==> config.mk <==
export PLATFORM = ihp-sg13g2
export DESIGN_NAME = stream_demux1to4
export DESIGN_NICKNAME = d
export VERILOG_FILES = /design/src/rtl/stream_demux1to4_pkg.sv /design/src/rtl/stream_slot.sv /design/src/rtl/stream_demux1to4.sv
export SDC_FILE = /design/constraint.sdc
export NUM_CORES = 1
export LEC_CHECK = 0
export BUFFER_PORTS_ARGS = -buffer_cell sg13g2_buf_2
export CORE_ASPECT_RATIO = 0.75
export CORE_MARGIN = 22
export CORE_UTILIZATION = 52
export DETAILED_ROUTE_END_ITERATION = 16
export PLACE_DENSITY = 0.78
export REMOVE_ABC_BUFFERS = 1
export SLEW_MARGIN = 20
export SYNTH_ARGS = -nofsm -noshare
export SYNTH_HDL_FRONTEND = slang
export SYNTH_HIERARCHICAL = 1
export SYNTH_SLANG_ARGS = --single-unit
==> constraint.sdc <==
create_clock -name clk -period 1.4 [get_ports clk]
set_clock_uncertainty 0.2 [all_clocks]
set_input_delay 0.28 -clock clk [delete_from_list [all_inputs] [get_ports clk]]
set_output_delay 0.28 -clock clk [all_outputs]
set_load 0.05 [all_outputs]
==> src/rtl/stream_demux1to4_pkg.sv <==
// Shared definitions for the 1-to-4 packet stream demultiplexer:
// channel count, select width and the packet-tracking FSM states.
package stream_demux1to4_pkg;

    localparam int NUM_CH = 4;
    localparam int SEL_W  = 2;

    typedef enum logic {
        IDLE  = 1'b0,
        ROUTE = 1'b1
    } state_e;

endpackage

==> src/rtl/stream_slot.sv <==
// One-entry valid/ready output register. A load always wins and replaces the
// entry, so a simultaneous drain and load sustains one beat per cycle.
module stream_slot #(
    parameter int W = 33
) (
    input  logic         clk,
    input  logic         rst_n,
    input  logic         load_i,
    input  logic [W-1:0] data_i,
    input  logic         ready_i,
    output logic         valid_o,
    output logic [W-1:0] data_o
);

    logic         r_valid;
    logic [W-1:0] r_data;

    always_ff @(posedge clk or negedge rst_n) begin
        if (!rst_n) begin
            r_valid <= 1'b0;
            r_data  <= '0;
        end else if (load_i) begin
            r_valid <= 1'b1;
            r_data  <= data_i;
        end else if (r_valid && ready_i) begin
            r_valid <= 1'b0;
        end
    end

    assign valid_o = r_valid;
    assign data_o  = r_data;

endmodule

==> src/rtl/stream_demux1to4.sv <==
// Packet-aware 1-to-4 stream demultiplexer: the channel is chosen by select_i
// on the first beat of a packet and locked until the last beat is accepted.
module stream_demux1to4
    import stream_demux1to4_pkg::*;
#(
    parameter int DWidth = 32
) (
    input  logic                           clk,
    input  logic                           rst_n,
    input  logic [DWidth-1:0]              data_i,
    input  logic [SEL_W-1:0]               select_i,
    input  logic                           valid_i,
    input  logic                           last_i,
    output logic                           ready_o,
    output logic [NUM_CH-1:0][DWidth-1:0]  data_o,
    output logic [NUM_CH-1:0]              valid_o,
    output logic [NUM_CH-1:0]              last_o,
    input  logic [NUM_CH-1:0]              ready_i,
    output logic                           busy_o,
    output logic [SEL_W-1:0]               route_o
);

    state_e            r_state;
    state_e            w_state_next;
    logic [SEL_W-1:0]  r_route_q;
    logic [SEL_W-1:0]  w_route;
    logic              w_accept;
    logic              w_load_route;

    always_ff @(posedge clk or negedge rst_n) begin
        if (!rst_n) begin
            r_state   <= IDLE;
            r_route_q <= '0;
        end else begin
            r_state <= w_state_next;
            if (w_load_route) begin
                r_route_q <= select_i;
            end
        end
    end

    always_comb begin
        w_state_next = r_state;
        w_load_route = 1'b0;
        if (w_accept) begin
            case (r_state)
                IDLE: begin
                    if (!last_i) begin
                        w_state_next = ROUTE;
                        w_load_route = 1'b1;
                    end
                end
                ROUTE: begin
                    if (last_i) begin
                        w_state_next = IDLE;
                    end
                end
                default: w_state_next = IDLE;
            endcase
        end
    end

    // Input readiness depends only on the slot of the effective route, never on valid_i.
    always_comb begin
        w_route  = (r_state == ROUTE) ? r_route_q : select_i;
        route_o  = w_route;
        ready_o  = ~valid_o[w_route] | ready_i[w_route];
        w_accept = valid_i & ready_o;
        busy_o   = (r_state == ROUTE);
    end

    generate
        for (genvar gi = 0; gi < NUM_CH; gi++) begin : g_ch
            logic              w_load;
            logic [DWidth:0]   w_slot_q;

            assign w_load = w_accept && (w_route == SEL_W'(gi));

            stream_slot #(
                .W (DWidth + 1)
            ) u_slot (
                .clk     (clk),
                .rst_n   (rst_n),
                .load_i  (w_load),
                .data_i  ({last_i, data_i}),
                .ready_i (ready_i[gi]),
                .valid_o (valid_o[gi]),
                .data_o  (w_slot_q)
            );

            assign data_o[gi] = w_slot_q[DWidth-1:0];
            assign last_o[gi] = w_slot_q[DWidth];
        end
    endgenerate

endmodule
==> flow_metrics.tcl, run 1 <==
set metrics [dict create \
    status "finished, violations left" \
    violations "max-fanout violations, negative setup slack" \
    routed-wl-metal3_um 11760 \
    drtIter0Drc 147 \
    grt_pass1_wl_um 33670 \
    wl_per_cell_um 36.04 \
    die_y_um 165.9 \
    drive_gt1_share_pct 45.09 \
    cap_violations 0 \
    grt_pass1_vias 4206 \
    n_antenna_cell 0 \
    start_util_pct 52.51 \
    cts_buffer_depth 3 \
    via_count 3848 \
    drtPass1Iterations 4 \
    layout.nets 705 \
    worstSetupPathDepth 4 \
    pre_cts_slack_ps -76.61 \
    crit_end "ready_o" \
    path_cells "mux2_2 -> buf_8 -> mux4_1 -> buf_8" \
    crit_type "reg2out" \
    synth_compound_area_share_pct 0.4930 \
    slowest_delay_ps 230 \
    cts_tree "done" \
    slowest_stage "mux4_1" \
    synth_area_leaders "dfrbpq_1 66%, mux2_1 21%, buf_16 7.0%, mux2_2 3.5%, a21o_1 0.49%" \
    worstPathArrival_ps 1180 \
    fanout_violations 1 \
    portBuffers 181 \
    metal2_length_um 12310 \
    ys.flop_type "dfrbpq_1" \
    setup_tns_ps -3170 \
    cp_top_family "multiplexers" \
    root_buffer "buf_8" \
    finish.utilization_pct 76.26 \
    period_share_pct 118.6 \
    cp-end-kind "primary output" \
    synth_comb_area_leader "multiplexers" \
    synthMuxAreaShare_pct 24.81 \
    fmax_mhz 602.1 \
    p_leak_nw 475.4 \
    dp_hpwl_um 16970 \
    finalHoldViolCount 0 \
    cts_sinks 139 \
    wl_metal4_um 147 \
    grt_max_degree 17 \
    synth_most_common_cell "dfrbpq_1" \
    htreeDepth 5 \
    required_ps 920 \
    path_buf_inv 2 \
    worst_pin_slew_ps 235.6 \
    clk_latency_ps 360 \
    antenna_found_initial 0 \
    max_slew_margin_pct 90.60 \
    power_density_mw_per_mm2 1438 \
    ir_worst_vdd_mv 19.87 \
    setup.worst_path.start "busy_o" \
    clk_pin_slew_ps 30 \
    r2r_cells 8 \
    wl_um 24220 \
    timing.rr.end "g_ch[3].u_slot/data_o[18]" \
    die_w_um 206.6 \
    reg2reg_slack_ps -90 \
    drc 0 \
    synth_top_area_cell "dfrbpq_1" \
    grt.total_usage_pct 8.890 \
    hold_path_class "reg2reg" \
    r2r_start "busy_o" \
    drt.antenna.violating_nets 0 \
    grt.overflow.total 0 \
    synth_area_mm2 0.01031 \
    setup_viol 75 \
    rows 32 \
    worst_slack_ps -260.7 \
    syn_avg_cell_area_um2 32.61 \
    finalPower_mw 21.52 \
    place_congestion 0.5923 \
    cpMostUsedCell "buf_8" \
    synth_top_cell_area_share_pct 66.07 \
    die_area_mm2 0.03427 \
    via_per_inst 5.726 \
    seq_area_frac_synth_pct 66.07 \
    synth_cells 316 \
    final-max-slew-violation-count 0 \
    synth-xor-area-share_pct 0 \
    core_area_mm2 0.01962 \
    synth_common_cells "139 x dfrbpq_1, 119 x mux2_1, 18 x mux2_2" \
    syn_to_final_growth_pct 45.21 \
    final.min_clock_period_ps 1661 \
    io_pins 182 \
    ys_warn_count 7 \
    yosysUniqueCellTypes 14 \
    start_kind "register" \
    path_max_fanout 3 \
    n_tap_cell 0 \
    rsz0062_at_grt "yes" \
    numCtsBuffers 49 \
    synth-simple-area-share_pct 1.215 \
    ys_ff_latch 139 \
]
==> what timing repair did <==
action / 4_1_cts / 5_1_grt
resized for setup: 11 / 29
setup buffers: 3 / 24
hold endpoints to repair: 140 / 0
pin swaps: 2 / 1
endpoints found under the setup margin: 4 / 98
hold buffers: 41 / 0
==> layout by cell type (no fill, tap or decap) <==
master	n
mux2_2	18
buf_2	190
nor3_1	1
buf_1	42
dfrbpq_1	138
and3_2	2
a21o_1	4
buf_8	63
nor2_1	1
nand2_1	1
dlygate4sd3_1	41
nand2_2	1
and4_2	2
inv_1	17
buf_16	25
mux2_1	119
dfrbpq_2	1
nand2b_1	4
mux4_1	1
inv_2	1
==> routing by layer <==
metal,GRT usage [%],part of all wire (%)
Metal5,0,0.021
Metal4,0,0.61
Metal3,16.02,49
Metal2,19.86,51
==> flip-flops by register name, indices dropped and copies added, names as in the netlist <==
register and cells:
g_ch.u_slot/data_o 132, g_ch.u_slot/valid_o 4, r_route_q 2, busy_o 1
==> through the flow <==
| stage | instances | cell area (um^2) | hold WS [ps] |
|---|---|---|---|
| after CTS | 650 | 14490 | 116.2 |
| after floorplan | 300 | 9580 | 99.13 |
| final | 672 | 14970 | 115.2 |
| after global routing | 672 | 14970 | 126.6 |
| after detailed placement | 546 | 12170 | 108.5 |
| after global placement | 546 | 12170 | 107.3 |
==> how the worst min path moves through the flow <==
stage                                         start                         to  slack (ps)  depth (start not counted)
after floorplan                        r_route_q[0]               r_route_q[0]         100                          1
after global placement    g_ch[0].u_slot/data_o[10]  g_ch[0].u_slot/data_o[10]         110                          1
after detailed placement  g_ch[1].u_slot/data_o[24]  g_ch[1].u_slot/data_o[24]         110                          1
after CTS                 g_ch[0].u_slot/data_o[15]  g_ch[0].u_slot/data_o[15]         120                          1
after global routing      g_ch[0].u_slot/data_o[28]  g_ch[0].u_slot/data_o[28]         130                          1
final                     g_ch[0].u_slot/data_o[13]  g_ch[0].u_slot/data_o[13]         120                          1
==> cell families after synthesis <==
kind of cell,count (synthesis)
flops,139
mux,138
simple gates,12
buf+inv,23
compound gates,4
==> power breakdown <==
part	total [mW]	switching (mW)	internal, mW
Combinational	7.78	4.73	3.05
Sequential	8.89	0.802	8.09
Clock	4.85	1.45	3.41
==> area by class of cell <==
cell class,count,area [um^2]
Sequential cell,139,6811
Inverter,7,39.92
Clock buffer,49,1504
Clock inverter,11,59.88
Multi-Input combinational cell,154,2736
Fill cell,661,4659
Timing Repair Buffer,312,3814
Power figures use the tool's default switching activity.
==> inputs of run 2 (changes only) <==
--- a/config.mk
+++ b/config.mk
@@ -12,6 +12,7 @@
 export DETAILED_ROUTE_END_ITERATION = 16
 export PLACE_DENSITY = 0.78
 export REMOVE_ABC_BUFFERS = 1
+export SETUP_SLACK_MARGIN = 0.4
 export SLEW_MARGIN = 20
 export SYNTH_ARGS = -nofsm -noshare
 export SYNTH_HDL_FRONTEND = slang
==> run 2 against run 1 <==
Against the previous run:
- the flow still finishes with violations (max-fanout violations, negative setup slack)
- first-iteration DRC count is 110% higher
- flip-flop and latch count stayed put
- total power is 23% higher
- combinational power is 50% higher
- critical endpoint unchanged
==> flow_metrics.tcl, run 2 (synthesized netlist as in run 1, its figures left out) <==
set metrics [dict create \
    slowest_delay_ps 250 \
    final-max-slew-violation-count 0 \
    syn_to_final_growth_pct 77.64 \
    cp_top_family "multiplexers" \
    cap_violations 0 \
    pre_cts_slack_ps -76.61 \
    fillers 321 \
    p_leak_nw 388.1 \
    drt.antenna.violating_nets 0 \
    mostFrequentLayoutCell "buf_8" \
    setup_tns_ps -12170 \
    drtIter0Drc 315 \
    drive_gt1_share_pct 58.48 \
    max_slew_margin_pct 89.61 \
    period_share_pct 121.7 \
    ir_worst_vdd_mv 10.82 \
    largest_reg_flops 132 \
    drc 0 \
    via_per_inst 6.134 \
    hold_depth 4 \
    wl_per_cell_um 43.46 \
    status "finished, violations left" \
    antenna_found_initial 0 \
    path_buf_inv 2 \
    r2r_cells 8 \
    fmax_mhz 587.0 \
    place_congestion 0.5923 \
    n_antenna_cell 0 \
    grt_max_degree 17 \
    required_ps 920 \
    rsz0062_at_grt "yes" \
    cts_sinks 139 \
    via_count 4772 \
    setup.worst_path.start "busy_o" \
    dp_hpwl_um 16970 \
    path_cells "mux2_2 -> buf_8 -> mux4_1 -> buf_8" \
    grt.overflow.total 0 \
    core_area_mm2 0.01962 \
    start_util_pct 52.51 \
    portBuffers 181 \
    layout.nets 811 \
    drtPass1Iterations 4 \
    numCtsBuffers 49 \
    worst_slack_ps -303.6 \
    finalHoldViolCount 0 \
    clk_latency_ps 370 \
    worst_pin_slew_ps 260.6 \
    cts_tree "done" \
    rows 32 \
    timing.rr.end "r_route_q[1]" \
    reg2reg_slack_ps -160 \
    violations "max-fanout violations, negative setup slack" \
    fanout_violations 1 \
    final_cell_mix "206 x buf_8, 136 x dfrbpq_2, 132 x buf_1, 119 x mux2_1, 57 x buf_2" \
    htreeDepth 5 \
    n_tap_cell 0 \
    root_buffer "buf_8" \
    slowest_stage "mux4_1" \
    grt.total_usage_pct 10.67 \
    cpMostUsedCell "buf_8" \
    die_area_mm2 0.03427 \
    r2r_start "busy_o" \
    setup_viol 138 \
    power_density_mw_per_mm2 1448 \
    die_w_um 206.6 \
    worstPathArrival_ps 1220 \
    hold_path_class "in2reg" \
    grt_pass1_wl_um 39770 \
    cp-end-kind "primary output" \
    wl_um 33810 \
    start_kind "register" \
    crit_type "reg2out" \
    place_area_mm2 0.01217 \
    worstHoldStart "last_i" \
    cts_buffer_depth 3 \
    final.min_clock_period_ps 1704 \
    io_pins 182 \
    grt_pass1_vias 4621 \
    path_max_fanout 3 \
    die_y_um 165.9 \
    holdPathEnd "r_route_q[0]" \
    clk_pin_slew_ps 30 \
    fin_area_mm2 0.01831 \
]
[run 2: changes by cell type in the layout (fill, tap and decap cells not counted), moves of 6 or more]
cell      change
dfrbpq_1    -135
buf_2       -133
buf_1        +90
dfrbpq_2    +135
buf_8       +143
buf_16        +6
[run 2: per-layer routing]
layer / GRT usage, % / wire length [um]
Metal5: 0 / 0
Metal4: 0.08901 / 1161
Metal3: 16.91 / 14180
Metal2: 26.67 / 18470
[run 2: cell type report]
class / instances / area (um^2) / area share (%)
Clock buffer: 49 / 1504 / 8.216
Clock inverter: 11 / 59.88 / 0.3271
Inverter: 7 / 39.92 / 0.2180
Multi-Input combinational cell: 154 / 2742 / 14.98
Sequential cell: 139 / 7056 / 38.54
Timing Repair Buffer: 418 / 6906 / 37.72
[run 2: through the flow]
step,instances,hold slack (ps),power (mW),util [%]
2_1_floorplan,300,99.13,13.55,-
6_report,778,58.41,26.51,93.29
3_5_place_dp,546,108.5,16.21,62.02
3_3_place_gp,546,107.3,16.07,62.02
5_1_grt,778,52.54,27.16,93.29
4_1_cts,703,4.230,23.68,84.22
[run 2: where the power goes]
part,internal (mW),switching (mW)
Clock,3.41,1.58
Combinational,6.26,5.45
Sequential,8.47,1.33
Total,18.1,8.37
[run 2: worst reg2reg max path: cells and delay by family, from the launching register on]
family	cells	stage delay, ps
buffers and inverters	4	350
DFF	1	200
muxes	3	610
and+or+nand+nor	1	70
[run 2: how the worst max path moves through the flow]
stage	to	slack, ps	cells after the start
after floorplan	g_ch[1].u_slot/data_o[0]	-590	4
after global placement	g_ch[1].u_slot/data_o[22]	-50	7
after detailed placement	g_ch[0].u_slot/data_o[27]	-80	7
after CTS	ready_o	-270	4
after global routing	ready_o	-360	4
final	ready_o	-300	4
[run 2: what timing repair did]
| item | in CTS | in global routing |
|---|---|---|
| resized for setup | 286 | 197 |
| setup endpoints to repair | 279 | 279 |
| hold buffers | 41 | 0 |
| setup buffers | 56 | 75 |
| pin swaps | 4 | 1 |
| endpoints found under the hold margin | 140 | 0 |
==> inputs of run 3 (changes only) <==
==> constraint.sdc (replaced) <==
create_clock -name clk -period 1.4 [get_ports clk]
set_clock_uncertainty 0.2 [all_clocks]
set_input_delay 0.14 -clock clk [delete_from_list [all_inputs] [get_ports clk]]
set_output_delay 0.14 -clock clk [all_outputs]
set_load 0.05 [all_outputs]
==> run 3 against run 2 <==
Against the previous run:
- total power fell by 0.76%
- global-route usage grew 1.1 points
- the flow still finishes with violations (max-fanout violations, negative setup slack)
- final cell count decreased by 0.77%
- sequential share of layout area grew 0.41 points
- wire length fell by 1.9%
- critical path depth stayed put
- flip-flop and latch count is the same
- first-iteration DRC count up 3.5%
- design area decreased by 1.1%
- register-to-register slack about the same
==> flow_metrics.tcl, run 3 (synthesized netlist as in run 1, its figures left out) <==
set metrics [dict create \
    wl_um 33170 \
    grt.overflow.total 0 \
    worst_pin_slew_ps 259.4 \
    drt.antenna.violating_nets 0 \
    clk_pin_slew_ps 30 \
    p_int_mw 18.03 \
    drc 0 \
    rsz0062_at_grt "yes" \
    numCtsBuffers 49 \
    p_leak_nw 390.8 \
    cts_tree "done" \
    combPwrFrac_pct 44.1 \
    power_density_mw_per_mm2 1453 \
    worstPathArrival_ps 1240 \
    grt.total_usage_pct 11.76 \
    fillers 347 \
    max_slew_margin_pct 89.65 \
    io_pins 182 \
    cts_buffer_depth 3 \
    setup_viol 89 \
    cp_top_family "multiplexers" \
    worst_slack_ps -183.2 \
    start_util_pct 52.51 \
    regArea_mm2 0.007054 \
    start_kind "register" \
    largest_reg_flops 132 \
    mostFrequentLayoutCell "buf_8" \
    rows 32 \
    fin_area_mm2 0.01811 \
    grt_pass1_vias 4724 \
    via_count 4730 \
    p_sw_share_pct 31.45 \
    fmax_mhz 631.6 \
    hold_path_class "in2async" \
    place_congestion 0.5934 \
    reg2reg_slack_ps -170 \
    grt_pass1_wl_um 43210 \
    via_per_inst 6.127 \
    slowest_delay_ps 260 \
    period_share_pct 113.1 \
    fanout_violations 1 \
    n_tap_cell 0 \
    die_y_um 165.9 \
    status "finished, violations left" \
    r2r_cells 8 \
    cts_sinks 139 \
    die_area_mm2 0.03427 \
    die_w_um 206.6 \
    path_max_fanout 3 \
    core_area_mm2 0.01962 \
    clk_latency_ps 370 \
    ir_worst_vdd_mv 18.32 \
    path_buf_inv 2 \
    pre_cts_slack_ps 17.63 \
    slowest_stage "mux4_1" \
    crit_type "reg2out" \
    place_area_mm2 0.01203 \
    multi_input_area_mm2 0.002743 \
    violations "max-fanout violations, negative setup slack" \
    wl_per_cell_um 42.96 \
    final.min_clock_period_ps 1583 \
    clkPwrFrac_pct 18.9 \
    syn_to_final_growth_pct 75.72 \
    finalHoldViolCount 0 \
    layout.nets 805 \
    n_antenna_cell 0 \
    timing.rr.end "g_ch[3].u_slot/data_o[9]" \
    portBuffers 181 \
    cap_violations 0 \
    dp_hpwl_um 16580 \
    antenna_found_initial 0 \
    drtIter0Drc 326 \
    drtPass1Iterations 5 \
    cpMostUsedCell "buf_8" \
    cp-end-kind "primary output" \
    grt_max_degree 17 \
    path_cells "mux2_2 -> buf_8 -> mux4_1 -> buf_8" \
    switchingPower_mw 8.273 \
    final-max-slew-violation-count 0 \
    required_ps 1060 \
    r2r_start "busy_o" \
    root_buffer "buf_8" \
    htreeDepth 5 \
    p_seq_share_pct 37.1 \
    final_cell_mix "203 x buf_8, 135 x dfrbpq_2, 130 x buf_1, 119 x mux2_1, 54 x buf_2" \
    drive_gt1_share_pct 57.64 \
]
## run 3: cell count changes in the layout (fill, tap and decap cells not counted)
cell	delta
and4_1	-1
and4_2	+1
buf_1	-2
buf_16	-4
buf_2	-3
buf_8	-3
dfrbpq_1	+1
dfrbpq_2	-1
dlygate4sd2_1	+1
dlygate4sd3_1	+5
## run 3: layer usage
metal | routed length, um | global-route usage (%) | up-vias
Metal3 | 13480 | 17.32 | 163
Metal1 | - | - | 2138
Metal2 | 18570 | 31.08 | 2429
Metal4 | 1126 | 0.08901 | 0
Metal5 | 0 | 0 | -
## run 3: layout make-up
cell class / count / area share [%]
inverter: 7 / 0.2204
sequential: 139 / 38.95
clock buffer: 49 / 8.306
multi-input combinational: 154 / 15.15
clock inverter: 11 / 0.3306
timing repair buffer: 412 / 37.04
## run 3: timing repair
| item | in CTS | in global routing |
|---|---|---|
| setup buffers | 78 | 53 |
| hold buffers | 47 | 0 |
| endpoints found under the setup margin | 279 | 303 |
| gates cloned | 0 | 0 |
| endpoints found under the hold margin | 142 | 0 |
| pin swaps | 4 | 1 |
| resized for setup | 451 | 20 |
## run 3: power groups by stage
stage	clock, mW	combinational, mW	sequential [mW]
floorplan	0	1.72	11.8
global placement	0	7.20	8.83
detailed placement	0	7.29	8.86
CTS	4.84	10.7	9.56
global route	5.16	12.0	9.86
finish	4.96	11.6	9.75
## run 3: through the flow
| step | utilization (%) | TNS (ps) | hold WS (ps) | power (mW) | cells |
|---|---|---|---|---|---|
| after floorplan | - | -75390 | 37.01 | 13.55 | 300 |
| after global placement | 61.26 | 0 | 107.6 | 16.02 | 533 |
| after detailed placement | 61.30 | 0 | 108.5 | 16.14 | 534 |
| after CTS | 89.52 | -129.1 | 3.165 | 25.15 | 719 |
| after global routing | 92.28 | -11380 | 5.890 | 27.00 | 772 |
| final | 92.28 | -6163 | 5.938 | 26.31 | 772 |
## run 3: how the worst max path moves through the flow
| stage | from | endpoint | depth (start not counted) |
|---|---|---|---|
| 4_1_cts | busy_o | ready_o | 4 |
| 6_report | busy_o | ready_o | 4 |
| 3_5_place_dp | busy_o | g_ch[3].u_slot/data_o[23] | 5 |
| 3_3_place_gp | busy_o | g_ch[1].u_slot/data_o[13] | 6 |
| 5_1_grt | busy_o | ready_o | 4 |
| 2_1_floorplan | busy_o | g_ch[1].u_slot/data_o[0] | 4 |
